`config.mk`:
```
export PLATFORM = ihp-sg13g2
export DESIGN_NAME = fetch_controller
export DESIGN_NICKNAME = d
export VERILOG_FILES = /design/src/rtl/fetch_pkg.sv /design/src/rtl/fetch_fifo.sv /design/src/rtl/fetch_controller.sv
export SDC_FILE = /design/constraint.sdc
export NUM_CORES = 1
export LEC_CHECK = 0
export CAP_MARGIN = 10
export CORE_UTILIZATION = 48
export CTS_BUF_LIST = sg13g2_buf_4 sg13g2_buf_8 sg13g2_buf_16
export DETAILED_ROUTE_END_ITERATION = 8
export DONT_BUFFER_PORTS = 1
export GPL_TIMING_DRIVEN = 0
export PLACE_DENSITY = 0.75
export SLEW_MARGIN = 25
export SYNTH_ARGS = -nofsm -noshare
export SYNTH_HDL_FRONTEND = slang
export SYNTH_SLANG_ARGS = --single-unit
export TNS_END_PERCENT = 30
```
`constraint.sdc`:
```
create_clock -name clk -period 3.9 [get_ports clk]
set_clock_uncertainty 0.15 [all_clocks]
set_input_delay 0 -clock clk [delete_from_list [all_inputs] [get_ports clk]]
set_output_delay 0 -clock clk [all_outputs]
set_load 0.05 [all_outputs]
```
`src/rtl/fetch_pkg.sv`:
```
// Shared types for the instruction fetch controller.
//   fetch_state_e : controller states
//   fetch_entry_t : one buffered instruction, {pc, data}
//   INST_BYTES    : PC increment per fetched instruction
// Entry fields are sized for the widest supported configuration (64-bit PC,
// 32-bit instruction); narrower configurations zero-extend into them.
package fetch_pkg;

    localparam int unsigned INST_BYTES = 4;
    localparam int unsigned PC_BITS    = 64;
    localparam int unsigned INST_BITS  = 32;

    typedef enum logic [1:0] {
        StFetch,
        StWaitSpace,
        StFlush,
        StFault
    } fetch_state_e;

    typedef struct packed {
        logic [PC_BITS-1:0]   pc;
        logic [INST_BITS-1:0] data;
    } fetch_entry_t;

    localparam int unsigned ENTRY_BITS = $bits(fetch_entry_t);

    // Instructions are 4-byte aligned; any set low bit is a bad target.
    function automatic logic misaligned(input logic [1:0] low_bits);
        return low_bits != 2'b00;
    endfunction

endpackage

```
`src/rtl/fetch_fifo.sv`:
```
// Two-entry FIFO holding fetched {pc, data} entries.
//   clk, reset    : clock, synchronous active-high reset
//   push, wdata   : write an entry (ignored when full)
//   pop           : drop the head entry (ignored when empty)
//   flush         : empty the FIFO; wins over push and pop
//   rdata         : head entry
//   full, empty   : occupancy flags
//   count         : occupancy, 0..2
module fetch_fifo
    import fetch_pkg::*;
(
    input  logic                  clk,
    input  logic                  reset,
    input  logic                  push,
    input  logic                  pop,
    input  logic                  flush,
    input  logic [ENTRY_BITS-1:0] wdata,
    output logic [ENTRY_BITS-1:0] rdata,
    output logic                  full,
    output logic                  empty,
    output logic [1:0]            count
);

    logic [ENTRY_BITS-1:0] mem_q [2];
    logic                  wr_ptr_q, rd_ptr_q;
    logic [1:0]            count_q, count_d;
    logic                  push_ok, pop_ok;

    assign full    = (count_q == 2'd2);
    assign empty   = (count_q == 2'd0);
    assign count   = count_q;
    assign rdata   = mem_q[rd_ptr_q];
    assign push_ok = push && !full;
    assign pop_ok  = pop && !empty;

    always_comb begin
        count_d = count_q;
        if (push_ok && !pop_ok) begin
            count_d = count_q + 2'd1;
        end else if (pop_ok && !push_ok) begin
            count_d = count_q - 2'd1;
        end
    end

    always_ff @(posedge clk) begin
        if (reset || flush) begin
            wr_ptr_q <= 1'b0;
            rd_ptr_q <= 1'b0;
            count_q  <= 2'd0;
        end else begin
            if (push_ok) wr_ptr_q <= ~wr_ptr_q;
            if (pop_ok)  rd_ptr_q <= ~rd_ptr_q;
            count_q <= count_d;
        end
    end

    // Storage needs no reset; entries are only visible through count_q.
    always_ff @(posedge clk) begin
        if (push_ok && !flush) mem_q[wr_ptr_q] <= wdata;
    end

endmodule

```
`src/rtl/fetch_controller.sv`:
```
// Instruction fetch controller: issues one outstanding request at a time to
// instruction memory, buffers returned instructions in a 2-entry FIFO and
// hands them to decode. Redirects flush the buffer and retarget the PC; a
// misaligned redirect target parks the controller in a fault state.
//   clk, reset                  : clock, synchronous active-high reset
//   mem_req/mem_addr            : fetch request, held until mem_ack
//   mem_ack/mem_rdata           : one-cycle response
//   redirect_valid/redirect_pc  : branch/jump retarget
//   inst_valid/inst_ready       : decode handshake
//   inst_data/inst_pc           : head instruction and its PC
//   fetch_fault                 : misaligned redirect target held
module fetch_controller
    import fetch_pkg::*;
#(
    parameter int unsigned           DATA_WIDTH = 64,
    parameter int unsigned           INST_WIDTH = 32,
    parameter logic [DATA_WIDTH-1:0] RESET_PC   = '0
) (
    input  logic                  clk,
    input  logic                  reset,
    output logic                  mem_req,
    output logic [DATA_WIDTH-1:0] mem_addr,
    input  logic                  mem_ack,
    input  logic [INST_WIDTH-1:0] mem_rdata,
    input  logic                  redirect_valid,
    input  logic [DATA_WIDTH-1:0] redirect_pc,
    output logic                  inst_valid,
    input  logic                  inst_ready,
    output logic [INST_WIDTH-1:0] inst_data,
    output logic [DATA_WIDTH-1:0] inst_pc,
    output logic                  fetch_fault
);

    fetch_state_e          state_q, state_d;
    logic [DATA_WIDTH-1:0] pc_q, pc_d;
    logic [DATA_WIDTH-1:0] req_addr_q, req_addr_d;  // address of the request being drained
    logic                  fault_q, fault_d;

    logic                  push, pop, flush;
    logic                  fifo_full, fifo_empty;
    logic [1:0]            fifo_count;
    fetch_entry_t          wr_entry, head;
    logic                  redirect_bad;

    assign redirect_bad = misaligned(redirect_pc[1:0]);
    assign wr_entry     = '{pc: PC_BITS'(pc_q), data: INST_BITS'(mem_rdata)};
    assign inst_valid   = !fifo_empty;
    assign inst_data    = head.data[INST_WIDTH-1:0];
    assign inst_pc      = head.pc[DATA_WIDTH-1:0];
    assign pop          = inst_valid && inst_ready;
    assign fetch_fault  = fault_q;

    fetch_fifo u_fifo (
        .clk   (clk),
        .reset (reset),
        .push  (push),
        .pop   (pop),
        .flush (flush),
        .wdata (wr_entry),
        .rdata (head),
        .full  (fifo_full),
        .empty (fifo_empty),
        .count (fifo_count)
    );

    always_ff @(posedge clk) begin
        if (reset) begin
            state_q    <= StFetch;
            pc_q       <= RESET_PC;
            req_addr_q <= RESET_PC;
            fault_q    <= 1'b0;
        end else begin
            state_q    <= state_d;
            pc_q       <= pc_d;
            req_addr_q <= req_addr_d;
            fault_q    <= fault_d;
        end
    end

    always_comb begin
        state_d    = state_q;
        pc_d       = pc_q;
        req_addr_d = req_addr_q;
        fault_d    = fault_q;
        unique case (state_q)
            StFetch: begin
                if (redirect_valid) begin
                    pc_d    = redirect_pc;
                    fault_d = redirect_bad;
                    if (mem_ack) begin
                        state_d = redirect_bad ? StFault : StFetch;
                    end else begin
                        // Request stays on the bus until acked; remember its address.
                        state_d    = StFlush;
                        req_addr_d = pc_q;
                    end
                end else if (mem_ack) begin
                    pc_d = pc_q + DATA_WIDTH'(INST_BYTES);
                    // Push lands on an occupancy of 1: full unless decode pops now.
                    if (fifo_count == 2'd1 && !pop) state_d = StWaitSpace;
                end
            end
            StWaitSpace: begin
                if (redirect_valid) begin
                    pc_d    = redirect_pc;
                    fault_d = redirect_bad;
                    state_d = redirect_bad ? StFault : StFetch;
                end else if (pop) begin
                    state_d = StFetch;
                end
            end
            StFlush: begin
                if (redirect_valid) begin
                    pc_d    = redirect_pc;
                    fault_d = redirect_bad;
                end
                if (mem_ack) state_d = fault_d ? StFault : StFetch;
            end
            StFault: begin
                if (redirect_valid) begin
                    pc_d = redirect_pc;
                    if (!redirect_bad) begin
                        fault_d = 1'b0;
                        state_d = StFetch;
                    end
                end
            end
            default: state_d = StFetch;
        endcase
    end

    always_comb begin
        mem_req  = 1'b0;
        mem_addr = pc_q;
        push     = 1'b0;
        flush    = redirect_valid;
        unique case (state_q)
            StFetch: begin
                mem_req = 1'b1;
                push    = mem_ack && !redirect_valid;
            end
            StFlush: begin
                mem_req  = 1'b1;
                mem_addr = req_addr_q;
            end
            StWaitSpace, StFault: begin
                mem_req = 1'b0;
            end
            default: mem_req = 1'b0;
        endcase
        if (reset) begin
            mem_req = 1'b0;
            push    = 1'b0;
        end
    end

endmodule

```
# Word-level counts from Yosys, hierarchy flattened
# Memory sizes are Yosys's and may differ from the RTL's. A register that Yosys moved wholly into a read port is not among the register bits.
# Index checks and enable logic that the tools add are counted.
totals:
  register_bits: 135
  ramBits: 192
  input_bits: 101
  output_inout_bits: 163
  word_cells: 85
  memories: 1
classes:
  n_addsub: 3
  eq_ne: 12
  mux: 32
  bitwise: 3
  reduce_logical: 27
memory_table:
  columns: ["name", "words", "word_bits", "read_ports", "rd_clocked_by_memory_dff", "write_ports", "line", "rtl"]
  rows:
  - ["u_fifo.mem_q", 2, 96, 1, 1, 1, "fetch_fifo.sv:24", "logic [ENTRY_BITS-1:0] mem_q [2];"]
ops:
  columns: ["cell", "count"]
  rows:
  - ["$mux W64", 4]
  - ["$pmux W64 S2", 1]
  - ["$add A64 B3 Y64 const B", 1]
  - ["$mux W2", 13]
  - ["$mux W1", 11]
  - ["$ne A3 B3 Y1 const B", 3]
  - ["$logic_and A1 B1 Y1", 8]
  - ["$pmux W2 S4", 1]
  - ["$eq A2 B2 Y1 const B", 3]
  - ["$logic_not A1 Y1", 6]
  - ["$ne A2 B2 Y1 const B", 3]
  - ["$reduce_and A6 Y1", 1]
  - ["$reduce_or A2 Y1", 3]
  - ["$eq A2 B1 Y1 const B", 2]
  - ["$logic_not A2 Y1", 2]
  - ["$reduce_and A2 Y1", 2]
  - ["$reduce_bool A2 Y1", 2]
  - ["$not A1 Y1", 3]
  - ["$pmux W1 S3", 1]
  - ["$reduce_and A3 Y1", 1]
  - ["$reduce_or A3 Y1", 1]
  - ["$add A2 B1 Y2 const B", 1]
  - ["$ne A2 B1 Y1 const B", 1]
  - ["$pmux W1 S2", 1]
  - ["other kinds (2)", 2]

# Logic depth before layout (Yosys ltp)
# Gate-level depths: netlist (run 1).
depth:
  depth_word: 9
  mapped_depth: 10
  mapped_depth_nobuf: 6

# Cells and area by module
# Synthesis (run 1) repeated with hierarchy kept, for this count alone.
hier_totals:
  hier_cells: 1483
  area_unflattened_um2: 30234.7
by_module_without_submodules:
  columns: ["module", "n_inst", "cells_per_inst", "area_each_um2", "seq_area_each_um2"]
  rows:
  - ["fetch_fifo", 1, 549, 15934.1, 9650.8]
  - ["fetch_controller", 1, 934, 14300.6, 6417.5]

# Worst setup path before layout (run 1)
# No wires, ideal clock.
synth_timing:
  kind: "register -> register"
  startpoint: "register pc_q[14]"
  endpoint: "register pc_q[57]"
  setup_ps: 122
  arrival_time_ps: 1362
  required_ps: 3628
  path_slack_ps: 2266
  stages_incl_launch_ff: 10
  path_buffers: 3
  synth_period_minus_slack_ps: 1634
  cell_sequence: "dfrbpq_1 -> buf_16 -> nand3_1 -> nor4_2 -> and4_1 -> buf_8 -> buf_16 -> nand3_1 -> xor2_1 -> a21oi_2"
synth_via:
  elab_chain_len: 4
synth_rtl:
  columns: ["item", "line", "rtl"]
  rows:
  - ["start, declared", "fetch_controller.sv:35", "logic [DATA_WIDTH-1:0] pc_q, pc_d;"]
  - ["start signal, assigned", "fetch_controller.sv:74", "pc_q <= pc_d;"]
  - ["$add A64 B3 Y64", "fetch_controller.sv:98", "pc_d = pc_q + DATA_WIDTH'(INST_BYTES);"]
  - ["$mux W64", "fetch_controller.sv:97", "end else if (mem_ack) begin"]
  - ["$mux W64", "fetch_controller.sv:87", "if (redirect_valid) begin"]
  - ["$pmux W64 S2", "fetch_controller.sv:85", "unique case (state_q)"]
# No other way between the ends. The select of a mux whose other input is x is not followed.
# A chain may end at the register's enable or synchronous reset.

# Final worst setup path (run 1)
layout_timing:
  startpoint: "register pc_q[4]"
  endpoint: "register pc_q[43]"
# The elaborated chain is that of the path after synthesis.

==> results of run 1 <==
[final timing paths]
path	cells past startpoint	start	to	slack [ns]
worst max-delay path	12	pc_q[4]	pc_q[43]	1.15
worst min-delay path	3	redirect_pc[42]	pc_q[42]	0.04
worst max register to register	12	pc_q[4]	pc_q[43]	1.15
worst min register to register	2	req_addr_q[16]	req_addr_q[16]	0.14
[flip-flops by register name (all words and copies together) (netlist names), named ones only]
signal           flops
u_fifo.mem_q       192
u_fifo.count         2
fetch_fault          1
pc_q                64
req_addr_q          64
u_fifo.wr_ptr_q      1
u_fifo.rd_ptr_q      1
state_q              2
[through the flow]
| stage | cells | util [%] | area [um^2] | hold slack (ns) |
|---|---|---|---|---|
| after floorplan | 1814 | - | 32000 | -0.0469 |
| after global placement | 1814 | 52.5 | 32000 | -0.0408 |
| after detailed placement | 1915 | 53.7 | 32800 | -0.0346 |
| after CTS | 2085 | 60.7 | 37000 | 0.000540 |
| after global routing | 2088 | 60.8 | 37000 | 0.000469 |
| final | 2088 | 60.8 | 37000 | 0.0375 |
[routing by layer]
layer   up-vias  GRT usage [%]  part of all wire, %
Metal5        -              0                0.090
Metal4        8           1.03                  5.4
Metal3      460           18.2                   43
Metal2     6080           29.1                   51
Metal1     6298              -                    -
[cell type report]
type                            count  area, um^2
Buffer                            163        1440
Sequential cell                   328       16100
Fill cell                        2935       23900
Inverter                           22         120
Tie cell                          328        2380
Timing Repair Buffer              217        2630
Clock buffer                       57        2390
Multi-Input combinational cell    973       12000
[synthesized netlist by cell type (14+ instances only)]
master and number:
nand4_1 26, dfrbpq_1 328, xnor2_1 22, nand3_1 32
nand2_1 193, nor2_1 47, a21oi_1 119, o21ai_1 51
buf_2 39, nor3_1 30, mux2_1 341, xor2_1 17
and2_1 14, inv_1 22, buf_1 117
[report_power, final]
group / internal (uW) / switching, uW
registers: 5090 / 132
clock network: 1950 / 1010
logic: 477 / 935
[worst register-to-register path, stage by stage, from the launching register on]
cell	delay, ns
dfrbpq_1	0.17
buf_2	0.08
buf_1	0.20
nand4_1	0.19
buf_1	0.17
nor2_1	0.29
and4_1	0.26
buf_8	0.09
buf_1	0.28
buf_16	0.16
buf_1	0.20
nand3_1	0.17
a221oi_1	0.19
[kinds of logic after synthesis]
| kind of cell | Yosys count |
|---|---|
| buf+inv | 185 |
| flops | 328 |
| simple gates | 397 |
| other cells | 1 |
| compound gates | 196 |
| mux | 341 |
| xor+xnor | 39 |
==> results.md, run 1 <==
* CP Max Fanout at 8
* Hold-fix buffers, CTS at 113
* Critical path, cell by cell: buf_2, buf_1, nand4_1, buf_1, nor2_1, and4_1, buf_8, buf_1, buf_16, buf_1, nand3_1, a221oi_1
* Post-CTS resize count at 0
* Worst slew pin tran at 0.545 ns
* Number of DRC markers in iteration 0 at 823
* Metal3 routed wirelength at 31,900 um
* TritonCTS buffer count at 50
* Critical path's slowest cell: nor2_1
* Crit path top cell by count: buf_1
* WP buf/inv at 7
* Total gr overflow at 0
* Synth unique cells at 36
* Synth Cell Area at 29,700 um^2
* Crit path max-delay family: buffers and inverters
* Yosys top cell area share at 54.2%
* Post-DRT Antenna Nets at 0
* Taps Inserted at 0
* Antenna violations before repair at 0
* Final worst-path cycle share at 70.4%
* Largest family of logic cells by synthesized area: multiplexers
* Vias at 12,846
* Worst Setup Slack, final at 1.15 ns
* Antenna cells at 0
* Htree depth at 3
* Arrival time at the worst endpoint at 2.77 ns
* # Post-CTS Setup Buffers at 0
* Multiplexer share of the synthesized area at 20.9%
* Post-synthesis register bit count at 328
* Detailed-route DRC error count at 0
* Max-fanout violation count at 0
* Die height at 284 um
* Largest net degree at the start of global routing at 9
* Metal2 wire length at 37,700 um
* CTS tree: done
* Top cells by area, synth: dfrbpq_1 (54%), mux2_1 (21%), nand2_1 (4.7%)
* Commonest non-fill, non-tap cell in the layout: mux2_1
* First-pass GRT wire length at 107,000 um
* Simple-gate share of the synthesized area at 11.4%
* Via density at 6.15
* CP Data Required Time at 3.92 ns
* Routed WL at 73,600 um
* Max Freq at 0.364 GHz
* Clock Path Buffers at 3
* Die area at 80,400 um^2
* Leak at 1.76 uW
* Outcome: finished clean
* Seq/Total Area, Yosys at 54.2%
* Commonest cells after routing, fill and taps aside: mux2_1 (341), dfrbpq_1 (328), tiehi (328)
* Worst-Skew Late Latency at 0.33 ns
* Pre-CTS setup slack at 1.28 ns
* Tmin final at 2.75 ns
* DP Wirelength at 56,700 um
* Worst hold path class: input pin to flop
* GP Congestion at 0.520
* Synthesized area per cell at 19.9 um^2
* Layout area overhead at 24.9%
* Max-cap violations at 0
* Critical Setup Path Class: flop to flop
* Compound-Gate Fraction of Synth Area at 6.35%
* Fraction of synthesized cell area in xor and xnor cells at 1.91%
* Slew headroom at 78.3%
* Area leader, netlist: dfrbpq_1
* Setup-failing EPs final at 0
* Layout Nets at 2,184
* Overall global routing resource usage at 11.8%
* Dominant register cell in the synthesized netlist: dfrbpq_1
* FP Rows at 65
* TritonRoute pass-1 iters at 5
* Cells after synthesis at 1,487
* Pins over their slew limit at 0
* Worst path max stage delay at 0.29 ns
* Worst IR Drop VDD at 0.0132 V
* Final Hold Viols at 0
* Crit path launch type: flop
* Clk sinks at 328
* I/O Pins at 264
* Fraction of layout cells with a size suffix above 1 at 5.41%
* Clk slew on worst S/H paths at 0.03 ns
* Final setup TNS at 0 ns
* Clock Root Buffer: buf_8
* Post-DR wirelength/cell at 35.3 um
* Die width at 284 um
* RSZ-0062 raised after global routing: false
* Initial core utilization at 48.6%
* IO Port Bufs at 0
* Yosys Warn Count at 1
* Pwr dens at 259 nW/um^2
* Final Power at 9590 uW
* Total core area at 61,000 um^2
* Worst setup EP type: flop
* Metal4 wire len at 3980 um
* Vias in the first global route at 13,068
Note: power is estimated with default switching activity, not from simulation.
==> run 2, diff against run 1 <==
- ABC_AREA: unset -> 1
- clock period: 3.9 -> 2.7 ns (I/O delays scaled with it)
==> run 2 against run 1 <==
Sequential cell count stayed put. Cell area is 1.1% higher. Sequential share of layout area is 0.45 points lower. Setup slack worse by 1.0 ns. Largest power group unchanged.
==> results.md, run 2 <==
* Detailed-route DRC error count at 0 (unchanged)
* Largest registers: u_fifo.mem_q: 192 flops, pc_q: 64 flops, req_addr_q: 64 flops
* Leak at 1.69 uW (-4.3%)
* Die area at 80,300 um^2 (-0.18%)
* Synth cell count leaders: o21ai_1 (403), nand2_1 (357), dfrbpq_1 (328)
* Layout area overhead at 26.5%
* WHS Path Cells at 3 (unchanged)
* Pins over their slew limit at 0 (unchanged)
* Final worst-path cycle share at 94.5% (+24 points)
* FP Rows at 65 (unchanged)
* Clk sinks at 328 (unchanged)
* Metal3 Usage GRT at 19.7% (+1.5 points)
* Design Area, Final at 37,500 um^2 (+1.1%)
* Arrival time at the worst endpoint at 2.59 ns (-0.18 ns)
* Pwr dens at 471 nW/um^2 (+82%)
* Top cells by area, synth: dfrbpq_1 (54%), o21ai_1 (12%), nand2_1 (8.8%)
* CTS tree: done
* R2R Path Start: pc_q[3]
* Max-cap violations at 0 (unchanged)
* Slew headroom at 72.0% (-6.3 points)
* Worst path max stage delay at 0.20 ns (-0.09 ns)
* Simple-gate share of the synthesized area at 12.3% (+0.90 points)
* WP buf/inv at 6 (-1)
* Clk slew on worst S/H paths at 0.03 ns (about the same)
* Metal2 wire length at 40,200 um (+6.6%)
* Synth Cell Area at 29,600 um^2 (-0.20%)
* Antenna violations before repair at 0 (unchanged)
* Routed WL at 79,000 um (+7.3%)
* Setup-failing EPs final at 0 (unchanged)
* Worst hold endpoint: u_fifo.mem_q[0][8]
* Critical path's slowest cell: dfrbpq_2
* Total core area at 60,900 um^2 (-0.19%)
* Most flops, register: u_fifo.mem_q
* Layout Nets at 2,627 (+20%)
* Reg2Reg Capture Point: pc_q[57]
* GR Layer Usage Metal2 at 31.1% (+2.0 points)
* Multiplexer share of the synthesized area at 5.89% (-15 points)
* Yosys top cell area share at 54.3% (+0.11 points)
* Dominant register cell in the synthesized netlist: dfrbpq_1
* Final setup TNS at 0 ns (unchanged)
* Layout Cells excl Fill at 2,531 (+21%)
* Overall global routing resource usage at 12.6% (+0.78 points)
* DP Wirelength at 60,500 um (+6.6%)
* Hold path startpoint: mem_rdata[8]
* Commonest non-fill, non-tap cell in the layout: o21ai_1
* Busiest layer in global routing: Metal2
* CP Data Required Time at 2.74 ns (-1.18 ns)
* TritonCTS buffer count at 50 (unchanged)
* Worst hold path class: input pin to flop
* Fraction of layout cells with a size suffix above 1 at 3.63% (-1.8 points)
* Crit path launch type: flop
* Critical Setup Path Class: flop to flop
* Metal4 wire len at 4090 um (+2.8%)
* Worst R2R Setup Slack at 0.15 ns (-1.01 ns)
* Initial core utilization at 48.6% (about the same)
* Final Hold Viols at 0 (unchanged)
* Max FFs per register at 192 (unchanged)
* Metal3 routed wirelength at 34,700 um (+8.9%)
* Yosys Warn Count at 1 (unchanged)
* Clock Root Buffer: buf_8
* Via density at 5.95 (-3.3%)
* Post-synthesis register bit count at 328 (unchanged)
* Post-DRT Antenna Nets at 0 (unchanged)
* Critical path, cell by cell: nand2_2, nor3_2, nand4_1, nor3_2, buf_2, nand4_1, buf_4, nor3_2, nand4_1, buf_4, nor3_2, nand4_1, buf_4, buf_4, inv_2, nand2_2, o21ai_1, a21oi_1, nor3_1
* Antenna cells at 0 (unchanged)
* Synth unique cells at 28 (-22%)
* Max-fanout violation count at 0 (unchanged)
* Die height at 283 um (about the same)
* Placed insts at 2,315 (+21%)
* Largest net degree at the start of global routing at 9 (unchanged)
* Largest family of logic cells by synthesized area: compound AO/OA/AOI/OAI gates
* Worst setup EP type: flop
* Vias in the first global route at 14,909 (+14%)
* Outcome: finished clean
* Metal4 usage at 0.647% (-0.38 points)
* Synthesized area per cell at 15.8 um^2 (-21%)
* Area leader, netlist: dfrbpq_1
* Commonest cells after routing, fill and taps aside: o21ai_1 (403), nand2_1 (355), tiehi (328)
* TritonRoute pass-1 iters at 5 (unchanged)
* CP Max Fanout at 5 (-3)
* First-pass GRT wire length at 115,000 um (+8.2%)
* I/O Pins at 264 (unchanged)
* Tmin final at 2.55 ns (-0.193 ns)
* Clock Path Buffers at 3 (unchanged)
* Taps Inserted at 0 (unchanged)
* Compound-Gate Fraction of Synth Area at 19.0% (+13 points)
* Worst-Skew Late Latency at 0.32 ns (about the same)
* Final Core Density at 61.5% (+0.79 points)
* Vias at 15,062 (+17%)
* Crit path max-delay family: simple AND/OR/NAND/NOR gates
* Worst slew pin tran at 0.703 ns (+0.158 ns)
* IO Port Bufs at 0 (unchanged)
* Cells after synthesis at 1,870 (+26%)
* Most frequent cell after synthesis: o21ai_1
* Die width at 283 um (about the same)
* GP Congestion at 0.536 (+3.1%)
* Max Freq at 0.392 GHz (+7.6%)
* Post-DR wirelength/cell at 31.2 um (-11%)
* FF-to-FF path depth at 19 (+7)
* Final Power at 17,700 uW (+84%)
* Seq/Total Area, Yosys at 54.3% (+0.11 points)
* Worst IR Drop VDD at 0.00905 V (-31%)
* Total gr overflow at 0 (unchanged)
* Htree depth at 3 (unchanged)
* Fraction of synthesized cell area in xor and xnor cells at 1.13% (-0.78 points)
* Number of DRC markers in iteration 0 at 973 (+18%)
* RSZ-0062 raised after global routing: true
* Post-DP Area at 32,800 um^2 (+0.19%)
[run 2: cell types whose count changed after synthesis, moves of 19 or more]
cell	previous run	this run
nand2_1	193	357
inv_1	22	209
mux2_1	341	96
a21oi_1	119	150
a21o_1	8	27
o21ai_1	51	403
buf_2	39	1
[run 2: worst max path at each step]
stage	start	to	slack, ns	depth (start not counted)
final	pc_q[3]	pc_q[57]	0.15	19
after global routing	pc_q[3]	pc_q[63]	-0.009	20
after global placement	pc_q[3]	pc_q[63]	-0.16	18
after detailed placement	pc_q[3]	pc_q[61]	-0.23	17
after floorplan	pc_q[3]	pc_q[61]	0.38	18
after CTS	pc_q[3]	pc_q[63]	0.004	17
[run 2: logic make-up (layout without fill, tap and decap cells)]
kind of cell           after synthesis  after routing
AND/OR/NAND/NOR                    474            474
multiplexers                        96             96
other                                1            328
flip-flops                         328            328
AO/OA/AOI/OAI                      598            598
buffers and inverters              350            684
XOR/XNOR                            23             23
[run 2: area by class of cell]
type                       instances  area (um^2)
buffer                           138         1030
clock buffer                      57         2390
fill                            3079        23400
inverter                         212         1170
multi-input combinational       1191        11400
sequential                       328        16100
tie                              328         2380
timing repair buffer             277         3040
[run 2: repair_timing]
| item | in CTS | in global routing |
|---|---|---|
| pin swaps | 11 | 19 |
| setup buffers | 34 | 21 |
| gates resized for setup | 2 | 15 |
| setup endpoints to repair | 23 | 34 |
| hold buffers | 109 | 0 |
| hold endpoints to repair | 138 | 0 |
[run 2: worst reg2reg max path: stages (launching register included)]
cell,delay (ns)
dfrbpq_2,0.20
nand2_2,0.06
nor3_2,0.10
nand4_1,0.18
nor3_2,0.11
buf_2,0.11
nand4_1,0.11
buf_4,0.12
nor3_2,0.12
nand4_1,0.14
buf_4,0.11
nor3_2,0.15
nand4_1,0.14
buf_4,0.12
buf_4,0.09
inv_2,0.04
nand2_2,0.07
o21ai_1,0.11
a21oi_1,0.09
nor3_1,0.09
[run 2: metal layers]
| layer | vias to the layer above | share of wire [%] |
|---|---|---|
| Metal5 | - | 0.011 |
| Metal2 | 7048 | 51 |
| Metal1 | 7453 | - |
| Metal4 | 2 | 5.2 |
| Metal3 | 559 | 44 |
[run 2: power by group]
part	internal [uW]	switching, uW
Combinational	1140	3580
Sequential	8210	432
Clock	2810	1490
[run 2: through the flow]
stage / hold WS, ns / setup WS (ns)
2_1_floorplan: -0.0445 / 0.379
3_3_place_gp: -0.0300 / -0.158
3_5_place_dp: -0.0253 / -0.226
4_1_cts: 0.00104 / 0.00416
5_1_grt: 0.00242 / -0.00871
6_report: 0.0325 / 0.148
==> run 3, diff against run 2 <==
- PLACE_DENSITY: 0.75 -> 0.74
- SYNTH_HIERARCHICAL: unset -> 1
==> run 3 against run 2 <==
Final cell count decreased by 0.12%. Largest power group unchanged. Global-route usage rose by 0.082 points. Wire length increased by 2.8%. Setup slack worse by 0.11 ns.
==> results.md, run 3 <==
* Outcome: finished clean
* TritonRoute pass-1 iters at 5 (unchanged)
* Vias in the first global route at 14,984 (+0.50%)
* I/O Pins at 264 (unchanged)
* Critical Setup Path Class: flop to flop
* Layout area overhead at 26.3%
* Worst-Skew Late Latency at 0.33 ns (about the same)
* CP Data Required Time at 2.74 ns (about the same)
* Hold path startpoint: mem_rdata[26]
* Multi-input logic area at 11,700 um^2 (+2.5%)
* Total gr overflow at 0 (unchanged)
* Worst hold path class: input pin to flop
* Clock Path Buffers at 3 (unchanged)
* Final Hold Viols at 0 (unchanged)
* Vias at 15,379 (+2.1%)
* Hold WS at 0.0392 ns (+0.00668 ns)
* Leak at 1.77 uW (+4.6%)
* Largest registers: u_fifo/mem_q: 192 flops, pc_q: 64 flops, req_addr_q: 64 flops
* Cells after synthesis at 1,869 (-0.053%)
* Overall global routing resource usage at 12.6% (+0.082 points)
* Antenna violations before repair at 0 (unchanged)
* Via density at 6.08 (+2.2%)
* R2R Path Start: pc_q[3]
* Pins over their slew limit at 0 (unchanged)
* Detailed-route DRC error count at 0 (unchanged)
* DP Wirelength at 62,900 um (+4.0%)
* Post-DRT Antenna Nets at 0 (unchanged)
* Worst IR Drop VDD at 0.0150 V (+66%)
* CTS tree: done
* Die area at 82,000 um^2 (+2.1%)
* Filler cells at 3,175 (+3.1%)
* Pwr dens at 453 nW/um^2 (-3.8%)
* CP startpoint: pc_q[3]
* Levels on crit path at 18 (-1)
* Htree depth at 3 (unchanged)
* Antenna cells at 0 (unchanged)
* Routed WL at 81,300 um (+2.8%)
* Yosys Warn Count at 4 (+3)
* First-pass GRT wire length at 117,000 um (+1.4%)
* RSZ-0062 raised after global routing: true
* Final Core Density at 61.1% (-0.41 points)
* Crit path launch type: flop
* FP Rows at 66 (+1.5%)
* CP Max Fanout at 4 (-1)
* WP buf/inv at 2 (-4)
* Most flops, register: u_fifo/mem_q
* Critical path, cell by cell: nand2_2, nor3_2, nand4_1, buf_2, nor4_2, nand2_2, nor4_2, buf_2, nand4_1, nor2_1, nand3_1, nor2_1, nand3_1, nor2b_2, nand2b_1, nand3_1, nand2b_1, a21oi_2
* Worst setup EP type: flop
* Synthesized area per cell at 16.2 um^2 (+2.5%)
* Max-fanout violation count at 0 (unchanged)
* Worst path max stage delay at 0.20 ns (about the same)
* GP Congestion at 0.532 (-0.67%)
* Register Area at 16,100 um^2 (about the same)
* Layout Nets at 2,624 (-0.11%)
* Final worst-path cycle share at 98.8% (+4.3 points)
* Worst slew pin tran at 0.710 ns (+0.00653 ns)
* Die width at 286 um (+1.1%)
* Number of DRC markers in iteration 0 at 1,327 (+36%)
* Arrival time at the worst endpoint at 2.71 ns (+0.12 ns)
* Worst R2R Setup Slack at 0.03 ns (-0.11 ns)
* FF-to-FF path depth at 18 (-1)
* Crit path capture: pc_q[56]
* Post-DR wirelength/cell at 32.1 um (+3.0%)
* Clk sinks at 328 (unchanged)
* Slew headroom at 71.7% (-0.26 points)
* Crit path top cell by count: nand3_1
* Largest net degree at the start of global routing at 9 (unchanged)
* Max-cap violations at 0 (unchanged)
* Taps Inserted at 0 (unchanged)
* Commonest non-fill, non-tap cell in the layout: o21ai_1
* Tmin final at 2.67 ns (+0.115 ns)
* Initial core utilization at 48.4% (-0.23 points)
* Die height at 286 um (+1.1%)
* Clock Root Buffer: buf_8
* Total core area at 62,600 um^2 (+2.9%)
* Critical path's slowest cell: dfrbpq_2
* Max Freq at 0.375 GHz (-4.3%)
* Setup-failing EPs final at 0 (unchanged)
* Clk slew on worst S/H paths at 0.03 ns (about the same)
* IO Port Bufs at 0 (unchanged)
* Crit path max-delay family: simple AND/OR/NAND/NOR gates
* Reg2Reg Capture Point: pc_q[56]
* TritonCTS buffer count at 50 (unchanged)
* Commonest cells after routing, fill and taps aside: o21ai_1 (397), nand2_1 (347), tiehi (328)
* Synth Cell Area at 30,300 um^2 (+2.4%)
* Fraction of layout cells with a size suffix above 1 at 6.65% (+3.0 points)
* Max FFs per register at 192 (unchanged)
## run 3: routing by layer
layer / global-route usage, % / up-vias / wire length (um)
Metal5: 0 / - / 159
Metal4: 1.47 / 20 / 6400
Metal3: 19.8 / 722 / 35500
Metal2: 30.4 / 7156 / 39200
Metal1: - / 7481 / -
## run 3: area by class of cell
type                    count  area share (%)
plain buffers             126            4.08
tie cells                 328            6.22
flip-flops and latches    328            42.0
clock buffers              57            6.24
repair buffers            276            8.11
inverters                 202            2.92
multi-input cells        1211            30.4
## run 3: through the flow
step | cells | setup slack [ns] | area [um^2] | setup TNS, ns | total power, uW
3_5_place_dp | 2314 | -0.575 | 33500 | -15.27 | 12900
4_1_cts | 2505 | 0.000849 | 38000 | 0 | 17300
5_1_grt | 2528 | -0.102 | 38300 | -0.568 | 17900
2_1_floorplan | 2195 | 0.278 | 32700 | 0 | 11800
3_3_place_gp | 2195 | -0.510 | 32700 | -8.35 | 12700
6_report | 2528 | 0.0333 | 38300 | 0 | 17400
## run 3: worst register-to-register path: stages (launching register included)
cell      delay (ns)
dfrbpq_2        0.20
nand2_2         0.07
nor3_2          0.13
nand4_1         0.14
buf_2           0.12
nor4_2          0.15
nand2_2         0.11
nor4_2          0.10
buf_2           0.14
nand4_1         0.19
nor2_1          0.13
nand3_1         0.13
nor2_1          0.12
nand3_1         0.17
nor2b_2         0.15
nand2b_1        0.11
nand3_1         0.09
nand2b_1        0.07
a21oi_2         0.06
## run 3: report_power, final
group          switching (uW)  total [uW]  internal [uW]
clock network            1480        4300           2810
logic                    3440        4540           1100
registers                 437        8520           8090
## run 3: timing repair
action,4_1_cts,5_1_grt
setup buffers,20,22
pin swaps,13,27
endpoints found under the setup margin,167,186
gates resized for setup,11,21
hold endpoints to repair,147,1
hold buffers,114,1
## run 3: worst min-delay path by stage
stage                                     end  slack (ns)  depth (start not counted)
after floorplan                       pc_q[0]       -0.04                          2
after global placement                pc_q[0]       -0.02                          2
after detailed placement              pc_q[1]       -0.02                          2
after CTS                 u_fifo/mem_q[0][26]      0.0005                          3
after global routing      u_fifo/mem_q[0][26]       0.007                          3
final                     u_fifo/mem_q[0][26]        0.04                          3
